**src/rtl/branch_sequencer.sv**
```systemverilog
// rtl/branch_sequencer.sv - conditional branch T3..T6 step sequencer with condition FF handshake
// Optional per-outcome branch counters are compiled in with BRANCH_STATS_EN.
module branch_sequencer #(
    parameter int IMM_W  = 19,
    parameter int STAT_W = 16
) (
    input  logic              Clock,
    input  logic              Clear,
    input  logic              start,
    input  logic [31:0]       IR,
    input  logic              CON,
    output logic              busy,
    output logic              done,
    output logic [3:0]        C2,
    output logic [31:0]       C_sext,
    output logic              Gra,
    output logic              Rout,
    output logic              CONin,
    output logic              PCout,
    output logic              Yin,
    output logic              Cout,
    output logic              ADD,
    output logic              Zin,
    output logic              Zlowout,
    output logic              PCin,
    output logic              taken
`ifdef BRANCH_STATS_EN
    ,
    output logic [STAT_W-1:0] n_taken,
    output logic [STAT_W-1:0] n_not_taken
`endif
);

    typedef enum logic [2:0] {
        S_IDLE,
        S_T3_COND,
        S_T4_PC,
        S_T5_ADD,
        S_T6_LOAD
    } state_t;

    state_t      state_q, state_d;
    logic [3:0]  c2_q, c2_d;
    logic [31:0] c_sext_q, c_sext_d;
    logic        taken_q, taken_d;
    logic        accept;
    logic        t6_exit;
    logic [31:0] ir_sext;
    logic        unused_ir;

    assign accept    = (state_q == S_IDLE) && start;
    assign t6_exit   = (state_q == S_T6_LOAD);
    assign ir_sext   = {{(32-IMM_W){IR[IMM_W-1]}}, IR[IMM_W-1:0]};
    assign unused_ir = ^IR[31:23];

    always_ff @(posedge Clock or negedge Clear) begin
        if (!Clear) begin
            state_q  <= S_IDLE;
            c2_q     <= 4'd0;
            c_sext_q <= 32'd0;
            taken_q  <= 1'b0;
        end else begin
            state_q  <= state_d;
            c2_q     <= c2_d;
            c_sext_q <= c_sext_d;
            taken_q  <= taken_d;
        end
    end

    always_comb begin
        state_d  = state_q;
        c2_d     = c2_q;
        c_sext_d = c_sext_q;
        taken_d  = taken_q;
        busy     = 1'b0;
        done     = 1'b0;
        Gra      = 1'b0;
        Rout     = 1'b0;
        CONin    = 1'b0;
        PCout    = 1'b0;
        Yin      = 1'b0;
        Cout     = 1'b0;
        ADD      = 1'b0;
        Zin      = 1'b0;
        Zlowout  = 1'b0;
        PCin     = 1'b0;
        case (state_q)
            S_IDLE: begin
                // Fields are captured only here, so IR may change freely mid-sequence.
                if (accept) begin
                    state_d  = S_T3_COND;
                    c2_d     = IR[22:19];
                    c_sext_d = ir_sext;
                end
            end
            S_T3_COND: begin
                busy    = 1'b1;
                Gra     = 1'b1;
                Rout    = 1'b1;
                CONin   = 1'b1;
                state_d = S_T4_PC;
            end
            S_T4_PC: begin
                busy    = 1'b1;
                PCout   = 1'b1;
                Yin     = 1'b1;
                state_d = S_T5_ADD;
            end
            S_T5_ADD: begin
                busy    = 1'b1;
                Cout    = 1'b1;
                ADD     = 1'b1;
                Zin     = 1'b1;
                state_d = S_T6_LOAD;
            end
            S_T6_LOAD: begin
                busy    = 1'b1;
                done    = 1'b1;
                Zlowout = 1'b1;
                // Only strobe that is not Moore: the PC load follows the live CON flag.
                PCin    = CON;
                taken_d = CON;
                state_d = S_IDLE;
            end
            default: state_d = S_IDLE;
        endcase
    end

    assign C2     = c2_q;
    assign C_sext = c_sext_q;
    assign taken  = taken_q;

`ifdef BRANCH_STATS_EN
    localparam logic [STAT_W-1:0] STAT_ONE = {{(STAT_W-1){1'b0}}, 1'b1};

    logic [STAT_W-1:0] n_taken_q, n_taken_d;
    logic [STAT_W-1:0] n_not_taken_q, n_not_taken_d;

    always_comb begin
        n_taken_d     = n_taken_q;
        n_not_taken_d = n_not_taken_q;
        // Counters stick at all-ones rather than wrapping.
        if (t6_exit) begin
            if (CON) begin
                if (~&n_taken_q) n_taken_d = n_taken_q + STAT_ONE;
            end else begin
                if (~&n_not_taken_q) n_not_taken_d = n_not_taken_q + STAT_ONE;
            end
        end
    end

    always_ff @(posedge Clock or negedge Clear) begin
        if (!Clear) begin
            n_taken_q     <= '0;
            n_not_taken_q <= '0;
        end else begin
            n_taken_q     <= n_taken_d;
            n_not_taken_q <= n_not_taken_d;
        end
    end

    assign n_taken     = n_taken_q;
    assign n_not_taken = n_not_taken_q;
`else
    logic unused_t6_exit;
    assign unused_t6_exit = t6_exit;
`endif

endmodule

```
**config.mk**
```make
export PLATFORM = ihp-sg13g2
export DESIGN_NAME = branch_sequencer
export DESIGN_NICKNAME = d
export VERILOG_FILES = /design/src/rtl/branch_sequencer.sv
export SDC_FILE = /design/constraint.sdc
export NUM_CORES = 1
export LEC_CHECK = 0
export BUFFER_PORTS_ARGS = -buffer_cell sg13g2_buf_2
export CAP_MARGIN = 20
export CORE_MARGIN = 17
export CORE_UTILIZATION = 46
export DETAILED_ROUTE_END_ITERATION = 10
export PLACE_DENSITY = 0.92
export SYNTH_ARGS = -nofsm -noshare
export SYNTH_HDL_FRONTEND = slang
export SYNTH_SLANG_ARGS = --single-unit
```
**constraint.sdc**
```tcl
create_clock -name Clock -period 1.9 [get_ports Clock]
set_clock_uncertainty 0.05 [all_clocks]
set_input_delay 0.38 -clock Clock [delete_from_list [all_inputs] [get_ports Clock]]
set_output_delay 0.38 -clock Clock [all_outputs]
set_load 0.02 [all_outputs]
```
**ihp-sg13g2_excerpts/config.mk**
```make
# Excerpt of ihp-sg13g2/config.mk
# A value set with ?= is a default, which the design's own settings replace.
export DONT_USE_CELLS += \
sg13g2_lgcp_1 \
sg13g2_sighold \
sg13g2_slgcp_1 \
sg13g2_dfrbp_2
export MIN_ROUTING_LAYER    ?= Metal2
export MAX_ROUTING_LAYER    ?= Metal5
```
**ihp-sg13g2_excerpts/tech.lef**
```lef
# Excerpt of ihp-sg13g2/lef/sg13g2_tech.lef
LAYER Metal1
  TYPE ROUTING ;
  DIRECTION HORIZONTAL ;
  PITCH 0.42 ;
  WIDTH 0.16 ;
END Metal1
LAYER Metal2
  TYPE ROUTING ;
  DIRECTION VERTICAL ;
  PITCH 0.48 ;
  WIDTH 0.20 ;
END Metal2
LAYER Metal3
  TYPE ROUTING ;
  DIRECTION HORIZONTAL ;
  PITCH 0.42 ;
  WIDTH 0.20 ;
END Metal3
LAYER Metal4
  TYPE ROUTING ;
  DIRECTION VERTICAL ;
  PITCH 0.48 ;
  WIDTH 0.20 ;
END Metal4
LAYER Metal5
  TYPE ROUTING ;
  DIRECTION HORIZONTAL ;
  PITCH 0.42 ;
  WIDTH 0.20 ;
END Metal5
# Excerpt of ihp-sg13g2/lef/sg13g2_stdcell.lef
SITE CoreSite
  CLASS CORE ;
  SIZE 0.48 BY 3.78 ;
END CoreSite
```
**ihp-sg13g2_excerpts/setRC.tcl**
```tcl
# Excerpt of ihp-sg13g2/setRC.tcl
# kohm/um and pF/um, for estimates until the routed wires are extracted.
set_layer_rc -layer Metal2 -resistance 2.53519E-03 -capacitance 1.69121E-04
set_layer_rc -layer Metal3 -resistance 1.54329E-03 -capacitance 1.82832E-04
set_layer_rc -layer Metal4 -resistance 6.31424E-04 -capacitance 1.66454E-04
set_layer_rc -layer Metal5 -resistance 6.84051E-04 -capacitance 8.57431E-05
set_wire_rc -signal -resistance 2.07259E-03 -capacitance 1.73072E-04
set_wire_rc -clock -resistance 2.48603E-03 -capacitance 1.44812E-04
```
**ihp-sg13g2_excerpts/cells.lib**
```liberty
/* An excerpt, not the whole library; the values are those that the flow read. It holds, for a
   selection of cell families, the type with the most total area after synthesis of run 1. Some
   cells of the worst setup path after synthesis of run 1 are included. Delay tables are given for
   some arcs of that path, cut to the rows and columns near its slews and loads. The other tables
   are samples, cut to their first index points. Other cells, attributes and tables are omitted. */
/* ihp-sg13g2/lib/sg13g2_stdcell_typ_1p20V_25C.lib */
library (sg13g2_stdcell_typ_1p20V_25C) {
  delay_model : table_lookup;
  capacitive_load_unit (1,pf);
  leakage_power_unit : "1pW";
  time_unit : "1ns";
  voltage_unit : "1V";
  nom_temperature : 25;
  nom_voltage : 1.2;
  operating_conditions (sg13g2_stdcell_typ_1p20V_25C) {
    process : 1;
    temperature : 25;
    voltage : 1.2;
  }
  lu_table_template (TIMING_DELAY_7x7ds1) {
    variable_1 : input_net_transition;
    variable_2 : total_output_net_capacitance;
  }
  power_lut_template (passive_POWER_7x1ds1) {
    variable_1 : input_transition_time;
  }
  cell (sg13g2_and2_1) {
    area : 9.072;
    cell_leakage_power : 137.61;
    pin (X) {
      direction : "output";
      function : "(A*B)";
      max_capacitance : 0.3;
    }
    pin (A) {
      direction : "input";
      capacitance : 0.00254256;
    }
    pin (B) {
      direction : "input";
      capacitance : 0.00253612;
    }
  }
  cell (sg13g2_buf_1) {
    area : 7.2576;
    cell_leakage_power : 110.317;
    pin (X) {
      direction : "output";
      function : "A";
      max_capacitance : 0.3;
      timing () {
        related_pin : "A";
        timing_sense : positive_unate;
        timing_type : combinational;
        cell_rise (TIMING_DELAY_7x7ds1) {
          index_1 ("0.174, 0.3294, 0.6408");
          index_2 ("0.001, 0.0234");
          values ( \
            "0.103788, 0.170779", \
            "0.132908, 0.202704", \
            "0.172056, 0.249008" \
          );
        }
      }
    }
    pin (A) {
      direction : "input";
      capacitance : 0.00226339;
    }
  }
  cell (sg13g2_dfrbpq_1) {
    area : 48.9888;
    cell_leakage_power : 510.516;
    pin (Q) {
      direction : "output";
      function : "IQ";
      max_capacitance : 0.3;
      timing () {
        related_pin : "CLK";
        timing_sense : non_unate;
        timing_type : rising_edge;
        cell_rise (TIMING_DELAY_7x7ds1) {
          index_1 ("0.0186, 0.0966, 0.174");
          index_2 ("0.001, 0.0234, 0.039");
          values ( \
            "0.156312, 0.221556, 0.264872", \
            "0.193883, 0.259702, 0.303134", \
            "0.219552, 0.28525, 0.328671" \
          );
        }
      }
    }
    pin (CLK) {
      direction : "input";
      capacitance : 0.00276968;
      internal_power () {
        rise_power (passive_POWER_7x1ds1) {
          index_1 ("0.0186, 0.0966, 0.174");
          values ( \
            "0.0110468, 0.0106605, 0.0106869" \
          );
        }
      }
    }
    pin (D) {
      direction : "input";
      capacitance : 0.00141962;
    }
    pin (RESET_B) {
      direction : "input";
      capacitance : 0.00508666;
    }
    ff (IQ,IQN) {
      clear : "RESET_B'";
      clocked_on : "CLK";
      next_state : "D";
    }
  }
  cell (sg13g2_inv_1) {
    area : 5.4432;
    pin (Y) {
      direction : "output";
      function : "!(A)";
      max_capacitance : 0.3;
      timing () {
        related_pin : "A";
        timing_sense : negative_unate;
        timing_type : combinational;
        cell_fall (TIMING_DELAY_7x7ds1) {
          index_1 ("0.0186, 0.0966, 0.174");
          index_2 ("0.001, 0.0234");
          values ( \
            "0.0198838, 0.0721482", \
            "0.0396842, 0.11785", \
            "0.0504068, 0.151895" \
          );
        }
      }
    }
    pin (A) {
      direction : "input";
      capacitance : 0.00286745;
    }
  }
  cell (sg13g2_mux2_1) {
    area : 18.144;
    cell_leakage_power : 246.339;
    pin (X) {
      direction : "output";
      function : "(!S*A0)+(S*A1)";
      max_capacitance : 0.3;
    }
    pin (A0) {
      direction : "input";
      capacitance : 0.00278055;
    }
    pin (A1) {
      direction : "input";
      capacitance : 0.00288461;
    }
    pin (S) {
      direction : "input";
      capacitance : 0.00505031;
    }
  }
  cell (sg13g2_nor3_1) {
    area : 9.072;
    pin (Y) {
      direction : "output";
      function : "!(A+B+C)";
      max_capacitance : 0.3;
      timing () {
        related_pin : "A";
        timing_sense : negative_unate;
        timing_type : combinational;
        cell_rise (TIMING_DELAY_7x7ds1) {
          index_1 ("0.0186, 0.0966");
          index_2 ("0.0234, 0.039");
          values ( \
            "0.275602, 0.412142", \
            "0.302984, 0.439952" \
          );
        }
      }
    }
    pin (A) {
      direction : "input";
      capacitance : 0.00301098;
    }
    pin (B) {
      direction : "input";
      capacitance : 0.00302226;
    }
    pin (C) {
      direction : "input";
      capacitance : 0.00289876;
    }
  }
  cell (sg13g2_xnor2_1) {
    area : 14.5152;
    cell_leakage_power : 194.767;
    pin (Y) {
      direction : "output";
      function : "!(A^B)";
      max_capacitance : 0.3;
    }
    pin (A) {
      direction : "input";
      capacitance : 0.00562179;
    }
    pin (B) {
      direction : "input";
      capacitance : 0.00508831;
    }
  }
}
```
Word-level counts from Yosys, hierarchy flattened
Cells that the tools add are included.
{"block": "totals", "ff_bits": 27, "output_inout_bits": 49, "inputBits": 36}
{"block": "op_classes", "n_mux": 8, "n_eq_ne": 5, "reduce_logical": 4}
{"operator": "3-bit one-hot mux with 4 select lines", "n": 1}
{"operator": "3-bit by 2-bit == test with 1-bit output (second input constant)", "n": 2}
{"operator": "1-bit two-way mux", "n": 6}
{"operator": "4-bit OR reduction", "n": 1}
{"operator": "3-bit by 1-bit == test with 1-bit output (second input constant)", "n": 1}
{"operator": "3-bit == test (second input constant)", "n": 1}
{"operator": "3-bit logical NOT", "n": 1}
{"operator": "3-bit two-way mux", "n": 1}
{"operator": "2-bit inequality test (second input constant)", "n": 1}
{"operator": "2-bit AND reduction", "n": 1}
{"operator": "1-bit logical AND", "n": 1}

Depth between registers and ports, before layout
Gate-level depths: netlist of run 1.
{"block": "logic_depth", "depth_word": 4, "mapped_depth": 5, "depth_no_buf": 3}

Least setup slack after synthesis of run 1
No wires, ideal clock.
{"block": "synth_timing", "path_kind": "register to output", "start": "register state_q[0]", "end": "output Gra", "path_stages_with_launch": 4, "slack_ps": 725, "path_buffers": 1, "arrival_ps": 745, "required_ps": 1470, "path_cell_list": "dfrbpq_1 inv_1 nor3_1 buf_1"}
{"block": "synth_between", "elab_chain_cells": 2}
{"element": "start, declared", "line": "42", "text": "state_t state_q, state_d;"}
{"element": "start signal, assigned", "line": "63", "text": "state_q <= state_d;"}
{"element": "3-bit by 1-bit == test with 1-bit output"}
{"element": "1-bit two-way mux"}
{"element": "end, declared", "line": "16", "text": "output logic Gra,"}
Every way passes these cells.

Worst setup path in the final report of run 1
{"block": "layout_timing", "start": "register state_q[1]", "end": "output PCin"}
{"block": "layout_between", "elab_chain_cells": 2}
{"element": "3-bit == test", "line": "87", "text": "case (state_q)"}
{"element": "1-bit two-way mux", "line": "87"}
{"element": "end, declared", "line": "25", "text": "output logic PCin,"}
Every way passes these cells.

Use of the excerpt's cells after synthesis of run 1
{"cell_type": "dfrbpq_1", "n": 27, "area_um2": 1322.7}
{"cell_type": "mux2_1", "n": 24, "area_um2": 435.5}
{"cell_type": "buf_1", "n": 19, "area_um2": 137.9}
{"cell_type": "xnor2_1", "n": 2, "area_um2": 29.0}
{"cell_type": "and2_1", "n": 3, "area_um2": 27.2}
{"cell_type": "nor3_1", "n": 3, "area_um2": 27.2}
{"cell_type": "inv_1", "n": 2, "area_um2": 10.9}
{"cell_type": "other types (6)", "n": 9, "area_um2": 112.5}
{"cell_type": "all cells", "n": 89, "area_um2": 2102.9}

Slew, load and delay along the worst setup path after synthesis of run 1
No wires, ideal clock.
{"block": "synth_path_start", "path_kind": "register to output", "launch_clk_at_ns": 0.0000}
{"cell_type": "dfrbpq_1", "arc": "CLK to Q", "edges": "rise to rise", "input_slew_ns": 0.0000, "fanout": 4, "output_load_pF": 0.0173, "cell_delay_ns": 0.1949}
{"cell_type": "inv_1", "arc": "A to Y", "edges": "rise to fall", "input_slew_ns": 0.0799, "fanout": 3, "output_load_pF": 0.0092, "cell_delay_ns": 0.0619}
{"cell_type": "nor3_1", "arc": "A to Y", "edges": "fall to rise", "input_slew_ns": 0.0452, "fanout": 3, "output_load_pF": 0.0246, "cell_delay_ns": 0.2953}
{"cell_type": "buf_1", "arc": "A to X", "edges": "rise to rise", "input_slew_ns": 0.3380, "fanout": 1, "output_load_pF": 0.0200, "cell_delay_ns": 0.1934}
{"block": "synth_path_end", "arrival_ns": 0.7454, "required_ns": 1.4700, "slack_ns": 0.7246}

==> results of run 1 <==
## worst max-delay path: stages (launching register included)
cell,delay [ns]
dfrbpq_1,0.24
nor2_1,0.10
and2_1,0.15
and2_1,0.11
buf_2,0.10
## metal layers
metal / vias to the layer above / track usage [%] / share of wire, %
Metal5: - / 0 / 0
Metal4: 0 / 0 / 0.53
Metal3: 6 / 9.19 / 42
Metal2: 359 / 16.8 / 57
Metal1: 432 / - / -
## logic make-up (layout without fill, tap and decap cells)
logic type,Yosys count,after routing,synth area share (%)
DFF,27,27,62.9
and+or+nand+nor,12,12,5.00
xor gates and xnor gates,2,2,1.38
muxes,24,24,20.7
buffers and inverters,24,90,10.0
## placed cells by master, fill, tap and decap left out
cell type / instances
dfrbpq_1: 27
nand3_1: 1
xnor2_1: 2
nor2_1: 3
nor2_2: 1
and2_1: 3
mux2_1: 24
buf_1: 6
buf_2: 81
nor2b_1: 1
nor3_1: 3
inv_1: 3
## power by group
group          internal, uW  switching (uW)  total (uW)
clock                  54.5             103         158
combinational           491             575        1070
sequential             1160             119        1270
total                  1700             798        2500
## how the worst max path moves through the flow
stage / from / endpoint / slack (ns) / cells past startpoint
6_report: state_q[1] / PCin / 0.57 / 4
2_1_floorplan: state_q[0] / Gra / 0.72 / 3
5_1_grt: state_q[0] / Cout / 0.45 / 3
3_3_place_gp: start / C_sext[7] / 0.56 / 4
3_5_place_dp: start / C_sext[4] / 0.51 / 4
4_1_cts: state_q[1] / PCin / 0.55 / 4
## state kept, by name, summed over array words and instances, names as in the netlist
register and count:
C_sext 19, C2 4, taken 1, state_q 3
## stage by stage
stage	setup WS, ns	utilization, %
after global placement	0.559	61.1
after detailed placement	0.508	61.1
after global routing	0.454	62.2
after CTS	0.555	62.2
after floorplan	0.725	-
final	0.568	62.2
## layout make-up
type	count	share of cell area (%)
Multi-Input combinational cell	38	21.2
Clock buffer	5	1.69
Clock inverter	1	0.203
Timing Repair Buffer	82	27.3
Inverter	2	0.405
Sequential cell	27	49.2
==> summary.md, run 1 <==
| Metric | Value |
|---|---|
| Reg2Reg Depth | `4` |
| Clock tree root driver cell | `buf_2` |
| Htree depth | `2` |
| Synth Area per Inst | `23.6 sq um` |
| Post-route cell area | `2690 sq um` |
| Core Region | `4320 sq um` |
| Post-Route WL | `4560 microns` |
| Vias in the first global route | `888` |
| Worst hold start | `C_sext[12]` |
| Vias per std cell | `5.14` |
| CTS Sinks | `27` |
| Synthesized area | `2100 sq um` |
| Tap cell count | `0` |
| First-pass GRT wire length | `6860 microns` |
| Hold Crit Class | `reg -> reg` |
| Reg area | `1320 sq um` |
| RSZ-0062 raised after global routing | `false` |
| CTS clock-pin slew for the worst setup and hold paths | `0.07 ns` |
| Hold WS | `0.275 ns` |
| Final HPWL DP | `3900 microns` |
| Final hold viol count | `0` |
| Maximum vdd drop | `0.00542 V` |
| WL Metal3 | `1920 microns` |
| Initial Util | `48.7%` |
| Vias | `797` |
| Largest net degree at the start of global routing | `9` |
| Cell Count, Final, Fillers Out | `155` |
| Reg2reg start | `state_q[2]` |
| Initial DRC Count | `39` |
| Inserted Diodes | `0` |
| Rel. slew slack | `84.9%` |
| Reg2reg end | `C_sext[4]` |
| Synth warn | `1` |
| Area contributors post-synth | `dfrbpq_1, mux2_1, buf_1, buf_8, xnor2_1` |
| Yosys top cell by area | `dfrbpq_1` |
| Average wire per standard cell | `29.4 microns` |
| CP required | `1.47 ns` |
| WHS Endpoint | `C_sext[12]` |
| CTS tree | `done` |
| Detail Route Antenna Nets | `0` |
| Die area | `10300 sq um` |
| Worst reg-to-reg setup slack | `0.59 ns` |
| Post-layout min period | `1.33 ns` |
| Initial antenna violation count | `0` |
| # Post-CTS Setup Buffers | `0` |
| WL Metal4 | `24 microns` |
| Cts repair resizes | `0` |
| Die X | `102 microns` |
| Worst setup SP type | `flip-flop` |
| Placed cells | `149` |
| Overall power | `2500 uW` |
| Final setup violation count | `0` |
| Clock latency at the later pin of the worst-skew pair | `0.20 ns` |
| Max-fanout violation count | `0` |
| DRT Pass-1 Iters | `3` |
| Status | `complete, no violations` |
| Synthesized net count | `125` |
| Die extent in y | `102 microns` |
| Distinct cells, synth | `13` |
| DRC | `0` |
| Post-layout nets | `192` |
| Share of layout cells above drive strength 1 | `52.9%` |
| Worst-Margin Slew | `0.380 ns` |
| Fin crit share | `70.1%` |
| Gate Count Post-Synth | `89` |
| P_leak | `0.122 uW` |
| Grt total ovfl | `0` |
| Yosys reg bits | `27` |
| Final slew viol count | `0` |
| Seq/Total Area, Yosys | `62.9%` |
| Synth top area share | `62.9%` |
| Most numerous cell in the Yosys netlist | `dfrbpq_1` |
| GRT Util Overall | `6.24%` |
| Synth Flop Type | `dfrbpq_1` |
| Commonest cells post-synth | `dfrbpq_1, mux2_1, buf_1` |
| F_max | `0.751 GHz` |
| Routability congestion estimate | `0.591` |
| Total CTS buffers | `5` |
| # hold bufs at CTS | `0` |
| Clk buf depth | `2` |
| Hold Path Stages | `1` |
| Placed cell areas | `2640 sq um` |
| Multi-input logic area | `570 sq um` |
| Metal2 WL | `2610 microns` |
| PD cells | `930 nW/um^2` |
| Nature of the critical path endpoint | `output pin` |
| Final TNS setup | `0 ns` |
| Synthesis-to-finish area growth | `27.8%` |
| Filler cells | `217` |
| Arr. time, crit path | `0.90 ns` |
| Number of port buffers | `75` |
| IO Pins | `85` |
| Crit path kind | `reg -> out` |
| Max-cap viol count | `0` |
| FP Rows | `17` |
| Critical path peak fanout | `6` |
Note: power is estimated with default switching activity, not from simulation.
==> run 2: changes to the inputs <==
- CORE_UTILIZATION: 46 -> 43
- PLACE_DENSITY: 0.92 -> 0.87
- clock period: 1.9 -> 1.4 ns (I/O delays scaled with it)
==> run 2 against run 1 <==
  * Non-clock buffer count increased by 3
  * Sequential cell count is the same
  * Combinational power rose by 35%
  * Sequential power rose by 36%
  * Design area increased by 1.8%
  * Largest cell class unchanged
==> summary.md, run 2 (synthesis gave the netlist of run 1 again) <==
| Metric | Value |
|---|---|
| Status | `complete, no violations` |
| First-pass GRT wire length | `7010 microns (+2.2%)` |
| CTS tree | `done` |
| Post-route cell area | `2730 sq um (+1.8%)` |
| Crit path max-delay family | `simple AND/OR/NAND/NOR gates` |
| Placed cells | `152 (+2.0%)` |
| Post-Route WL | `4620 microns (+1.5%)` |
| Post-layout nets | `195 (+1.6%)` |
| Placed cell areas | `2660 sq um (+0.76%)` |
| P_leak | `0.131 uW (+7.7%)` |
| Commonest non-fill, non-tap cell in the layout | `buf_2` |
| Inserted Diodes | `0 (unchanged)` |
| Core Region | `4470 sq um (+3.6%)` |
| Max FFs per register | `19 (unchanged)` |
| Arr. time, crit path | `1.23 ns (+0.33 ns)` |
| Maximum vdd drop | `0.00879 V (+62%)` |
| CTS Sinks | `27 (unchanged)` |
| Average wire per standard cell | `29.3 microns (-0.43%)` |
| Reg2Reg Depth | `4 (unchanged)` |
| Initial Util | `47.0% (-1.7 points)` |
| Routability congestion estimate | `0.548 (-7.2%)` |
| Overall power | `3460 uW (+38%)` |
| Initial DRC Count | `31 (-21%)` |
| IO Pins | `85 (unchanged)` |
| WP depth | `4 (unchanged)` |
| Critical path peak fanout | `8 (+2)` |
| Vias | `800 (+0.38%)` |
| Max-cap viol count | `0 (unchanged)` |
| Rel. slew slack | `88.8% (+4.0 points)` |
| Htree depth | `2 (unchanged)` |
| Grt total ovfl | `0 (unchanged)` |
| Die X | `104 microns (+2.3%)` |
| Hold Path Stages | `2 (+1)` |
| CP required | `1.42 ns (-0.05 ns)` |
| Die area | `10800 sq um (+4.6%)` |
| Worst Path Buf+Inv | `1 (unchanged)` |
| F_max | `0.825 GHz` |
| Number of port buffers | `75 (unchanged)` |
| Share of layout cells above drive strength 1 | `51.3% (-1.6 points)` |
| Worst-Margin Slew | `0.280 ns (-0.0999 ns)` |
| Reg area | `1320 sq um (unchanged)` |
| Max incr delay on CP | `0.27 ns (+0.03 ns)` |
| Final slew viol count | `0 (unchanged)` |
| Nature of the critical path endpoint | `flip-flop` |
| FP Rows | `17 (unchanged)` |
| Cell Chain, Critical Path | `nor2_2 > nand3_1 > buf_1 > mux2_1` |
| Die extent in y | `104 microns (+2.3%)` |
| Clk buf depth | `2 (unchanged)` |
| Final TNS setup | `0 ns (unchanged)` |
| CP max-delay cell | `nand3_1` |
| GRT Util Overall | `6.10% (-0.14 points)` |
| DRT Pass-1 Iters | `4 (+1)` |
| CTS clock-pin slew for the worst setup and hold paths | `0.05 ns (-0.02 ns)` |
| # Post-CTS Setup Buffers | `0 (unchanged)` |
| # hold bufs at CTS | `0 (unchanged)` |
| Multi-input logic area | `570 sq um (unchanged)` |
| Fin crit share | `86.5%` |
| Final HPWL DP | `3930 microns (+0.81%)` |
| Tap cell count | `0 (unchanged)` |
| Initial antenna violation count | `0 (unchanged)` |
| Clock tree root driver cell | `buf_4` |
| Cts repair resizes | `0 (unchanged)` |
| Post-layout min period | `1.21 ns` |
| Vias in the first global route | `889 (+0.11%)` |
| Hold Crit Class | `in -> reg` |
| Largest net degree at the start of global routing | `9 (unchanged)` |
| Max-fanout violation count | `0 (unchanged)` |
| DRC | `0 (unchanged)` |
| Synthesis-to-finish area growth | `30.0%` |
| Final hold viol count | `0 (unchanged)` |
| PD cells | `1270 nW/um^2 (+36%)` |
| Hold WS | `0.231 ns (-0.0442 ns)` |
| Crit path kind | `reg -> reg` |
| Detail Route Antenna Nets | `0 (unchanged)` |
| Final setup violation count | `0 (unchanged)` |
| Worst setup SP type | `flip-flop` |
| Vias per std cell | `5.06 (-1.5%)` |
| Most frequent cells in the layout | `buf_2, dfrbpq_1, mux2_1` |
| Clock latency at the later pin of the worst-skew pair | `0.19 ns (about the same)` |
| Cell Count, Final, Fillers Out | `158 (+1.9%)` |
| RSZ-0062 raised after global routing | `false` |
| Total CTS buffers | `5 (unchanged)` |
| Filler cells | `212 (-2.3%)` |
[run 2: final cells by class]
class                      instances  share of cell area, %
clock buffer                       5                   2.65
timing repair buffer              85                   27.5
inverter                           2                  0.398
clock inverter                     1                  0.199
multi-input combinational         38                   20.8
sequential                        27                   48.4
[run 2: worst paths after layout]
kind	from	to	slack, ns
min reg2reg	taken	taken	0.27
max in group asynchronous	Clear	state_q[1]	0.77
min in group asynchronous	Clear	C_sext[11]	0.25
max	state_q[2]	C2[2]	0.19
max reg2reg	state_q[2]	C2[2]	0.19
min	IR[19]	C2[0]	0.23
[run 2: worst reg2reg max path, stage delays in order (launching register included)]
cell and delay [ns]:
dfrbpq_1 0.25, nor2_2 0.09, nand3_1 0.27, buf_1 0.25, mux2_1 0.18
[run 2: through the flow]
stage,util (%),setup slack (ns)
after global placement,59.4,0.221
after floorplan,-,0.325
final,61.1,0.188
after global routing,61.1,0.0784
after CTS,61.1,0.155
after detailed placement,59.4,0.173
[run 2: layer usage]
layer	up-vias	wire length (microns)	track usage (%)
Metal3	4	1850	8.18
Metal2	358	2750	17.4
Metal1	438	-	-
Metal5	-	0	0
Metal4	0	33	0
[run 2: power breakdown]
group / internal [uW] / switching, uW
Combinational: 670 / 771
Sequential: 1570 / 159
Clock: 134 / 152
Total: 2380 / 1080
==> run 3: changes to the inputs <==
- BUFFER_PORTS_ARGS: -buffer_cell sg13g2_buf_2 -> -buffer_cell sg13g2_buf_4
==> run 3 against run 2 <==
  * Total power up 9.3%
  * Sequential share of layout area down 6.3 points
  * Clock power about the same
  * Critical path depth unchanged
  * Hold slack worse by 0.018 ns
  * Sequential cell count unchanged
  * Maximum frequency down 2.8%
  * Design area up 15%
  * Worst setup slack worse by 0.035 ns
  * Register-to-register slack better by 0.12 ns
  * Critical endpoint is now PCin
==> summary.md, run 3 (synthesis gave the netlist of run 1 again) <==
| Metric | Value |
|---|---|
| Crit path kind | `reg -> out` |
| Synthesis-to-finish area growth | `49.4%` |
| Critical path peak fanout | `6 (-2)` |
| PD cells | `1200 nW/um^2 (-4.9%)` |
| Average wire per standard cell | `29.2 microns (about the same)` |
| Initial Util | `47.0% (unchanged)` |
| Final core occ | `70.3% (+9.1 points)` |
| Final HPWL DP | `3980 microns (+1.2%)` |
| Largest net degree at the start of global routing | `9 (unchanged)` |
| Die X | `104 microns (unchanged)` |
| DRC | `0 (unchanged)` |
| Final setup violation count | `0 (unchanged)` |
| Die extent in y | `104 microns (unchanged)` |
| Nature of the critical path endpoint | `output pin` |
| Worst-Margin Slew | `0.217 ns (-0.0627 ns)` |
| Fin crit share | `89.1% (+2.5 points)` |
| Clock latency at the later pin of the worst-skew pair | `0.19 ns (about the same)` |
| CTS Sinks | `27 (unchanged)` |
| RSZ-0062 raised after global routing | `false` |
| Total CTS buffers | `5 (unchanged)` |
| DRT Pass-1 Iters | `4 (unchanged)` |
| P_leak | `0.117 uW (-11%)` |
| Post-layout min period | `1.25 ns (+0.0355 ns)` |
| Cts repair resizes | `0 (unchanged)` |
| Die area | `10800 sq um (unchanged)` |
| Grt total ovfl | `0 (unchanged)` |
| CP required | `1.07 ns (-0.35 ns)` |
| First-pass GRT wire length | `6960 microns (-0.71%)` |
| IO Pins | `85 (unchanged)` |
| Hold Crit Class | `in -> reg` |
| Status | `complete, no violations` |
| FP Rows | `17 (unchanged)` |
| Initial DRC Count | `21 (-32%)` |
| Routability congestion estimate | `0.548 (unchanged)` |
| Fin worst setup slack | `0.153 ns (-0.0355 ns)` |
| Vias in the first global route | `895 (+0.67%)` |
| Core Region | `4470 sq um (unchanged)` |
| Rel. slew slack | `91.3% (+2.5 points)` |
| Final hold viol count | `0 (unchanged)` |
| Final TNS setup | `0 ns (unchanged)` |
| CTS clock-pin slew for the worst setup and hold paths | `0.05 ns (about the same)` |
| Worst setup SP type | `flip-flop` |
| Placed cell areas | `3060 sq um (+15%)` |
| Commonest non-fill, non-tap cell in the layout | `buf_4` |
| Max FFs per register | `19 (unchanged)` |
| Initial antenna violation count | `0 (unchanged)` |
| Max-fanout violation count | `0 (unchanged)` |
| Tap cell count | `0 (unchanged)` |
| Inserted Diodes | `0 (unchanged)` |
| Filler cells | `186 (-12%)` |
| DP Worst Slack | `0.311 ns (+0.139 ns)` |
| Overall power | `3780 uW (+9.3%)` |
| Max-cap viol count | `0 (unchanged)` |
| CTS tree | `done` |
| # Post-CTS Setup Buffers | `0 (unchanged)` |
| Number of port buffers | `75 (unchanged)` |
| Final slew viol count | `0 (unchanged)` |
| Maximum vdd drop | `0.00716 V (-19%)` |
| Vias per std cell | `4.94 (-2.4%)` |
| # hold bufs at CTS | `0 (unchanged)` |
| Post-route cell area | `3140 sq um (+15%)` |
| F_max | `0.802 GHz (-2.8%)` |
| Most frequent cells in the layout | `buf_4, dfrbpq_1, mux2_1` |
| Arr. time, crit path | `0.92 ns (-0.31 ns)` |
| Post-layout nets | `195 (unchanged)` |
| Clk buf depth | `2 (unchanged)` |
| Share of layout cells above drive strength 1 | `51.3% (unchanged)` |
| Clock tree root driver cell | `buf_4` |
| Vias | `781 (-2.4%)` |
| Detail Route Antenna Nets | `0 (unchanged)` |
| Post-Route WL | `4620 microns (about the same)` |
| Htree depth | `2 (unchanged)` |
| GRT Util Overall | `6.22% (+0.13 points)` |
run 3: cell count changes in the layout (fill, tap and decap cells not counted):
cell,before,now
buf_4,5,80
buf_2,75,0
run 3: final cells by class:
| class | instances | area, sq um | area share (%) |
|---|---|---|---|
| clock inverter | 1 | 5.44 | 0.173 |
| clock buffer | 5 | 72.6 | 2.31 |
| timing repair buffer | 85 | 1160 | 37.0 |
| multi-input combinational | 38 | 570 | 18.1 |
| sequential | 27 | 1320 | 42.1 |
| inverter | 2 | 10.9 | 0.346 |
run 3: metrics by stage:
| stage | cells | hold slack (ns) |
|---|---|---|
| after global placement | 152 | 0.262 |
| after CTS | 158 | 0.209 |
| after floorplan | 89 | 0.263 |
| after global routing | 158 | 0.202 |
| final | 158 | 0.212 |
| after detailed placement | 152 | 0.263 |
run 3: routing by layer:
| layer | part of all wire, % | vias to the layer above | track usage, % | routed length, microns |
|---|---|---|---|---|
| Metal3 | 43 | 0 | 8.99 | 1970 |
| Metal4 | 0 | 0 | 0 | 0 |
| Metal1 | - | 439 | - | - |
| Metal5 | 0 | - | 0 | 0 |
| Metal2 | 57 | 342 | 16.9 | 2650 |
run 3: worst paths after layout:
kind                             from         end  slack, ns  cells after the start
setup / recovery           state_q[1]        PCin       0.15                      4
hold / removal                  start  state_q[0]       0.21                      3
setup reg to reg           state_q[2]   C_sext[2]       0.31                      4
hold reg to reg            C_sext[13]  C_sext[13]       0.27                      1
max in group asynchronous       Clear  C_sext[14]       0.78                      2
min in group asynchronous       Clear   C_sext[2]       0.24                      1
run 3: power breakdown:
part           total, uW  internal (uW)  switching [uW]
logic               1740            964             778
registers           1750           1580             179
clock network        288            134             154
total               3780           2670            1110
run 3: worst max-delay path, cell delays in order, from the launching register on:
cell,delay (ns)
dfrbpq_1,0.23
nor2_1,0.11
and2_1,0.16
and2_1,0.12
buf_4,0.10
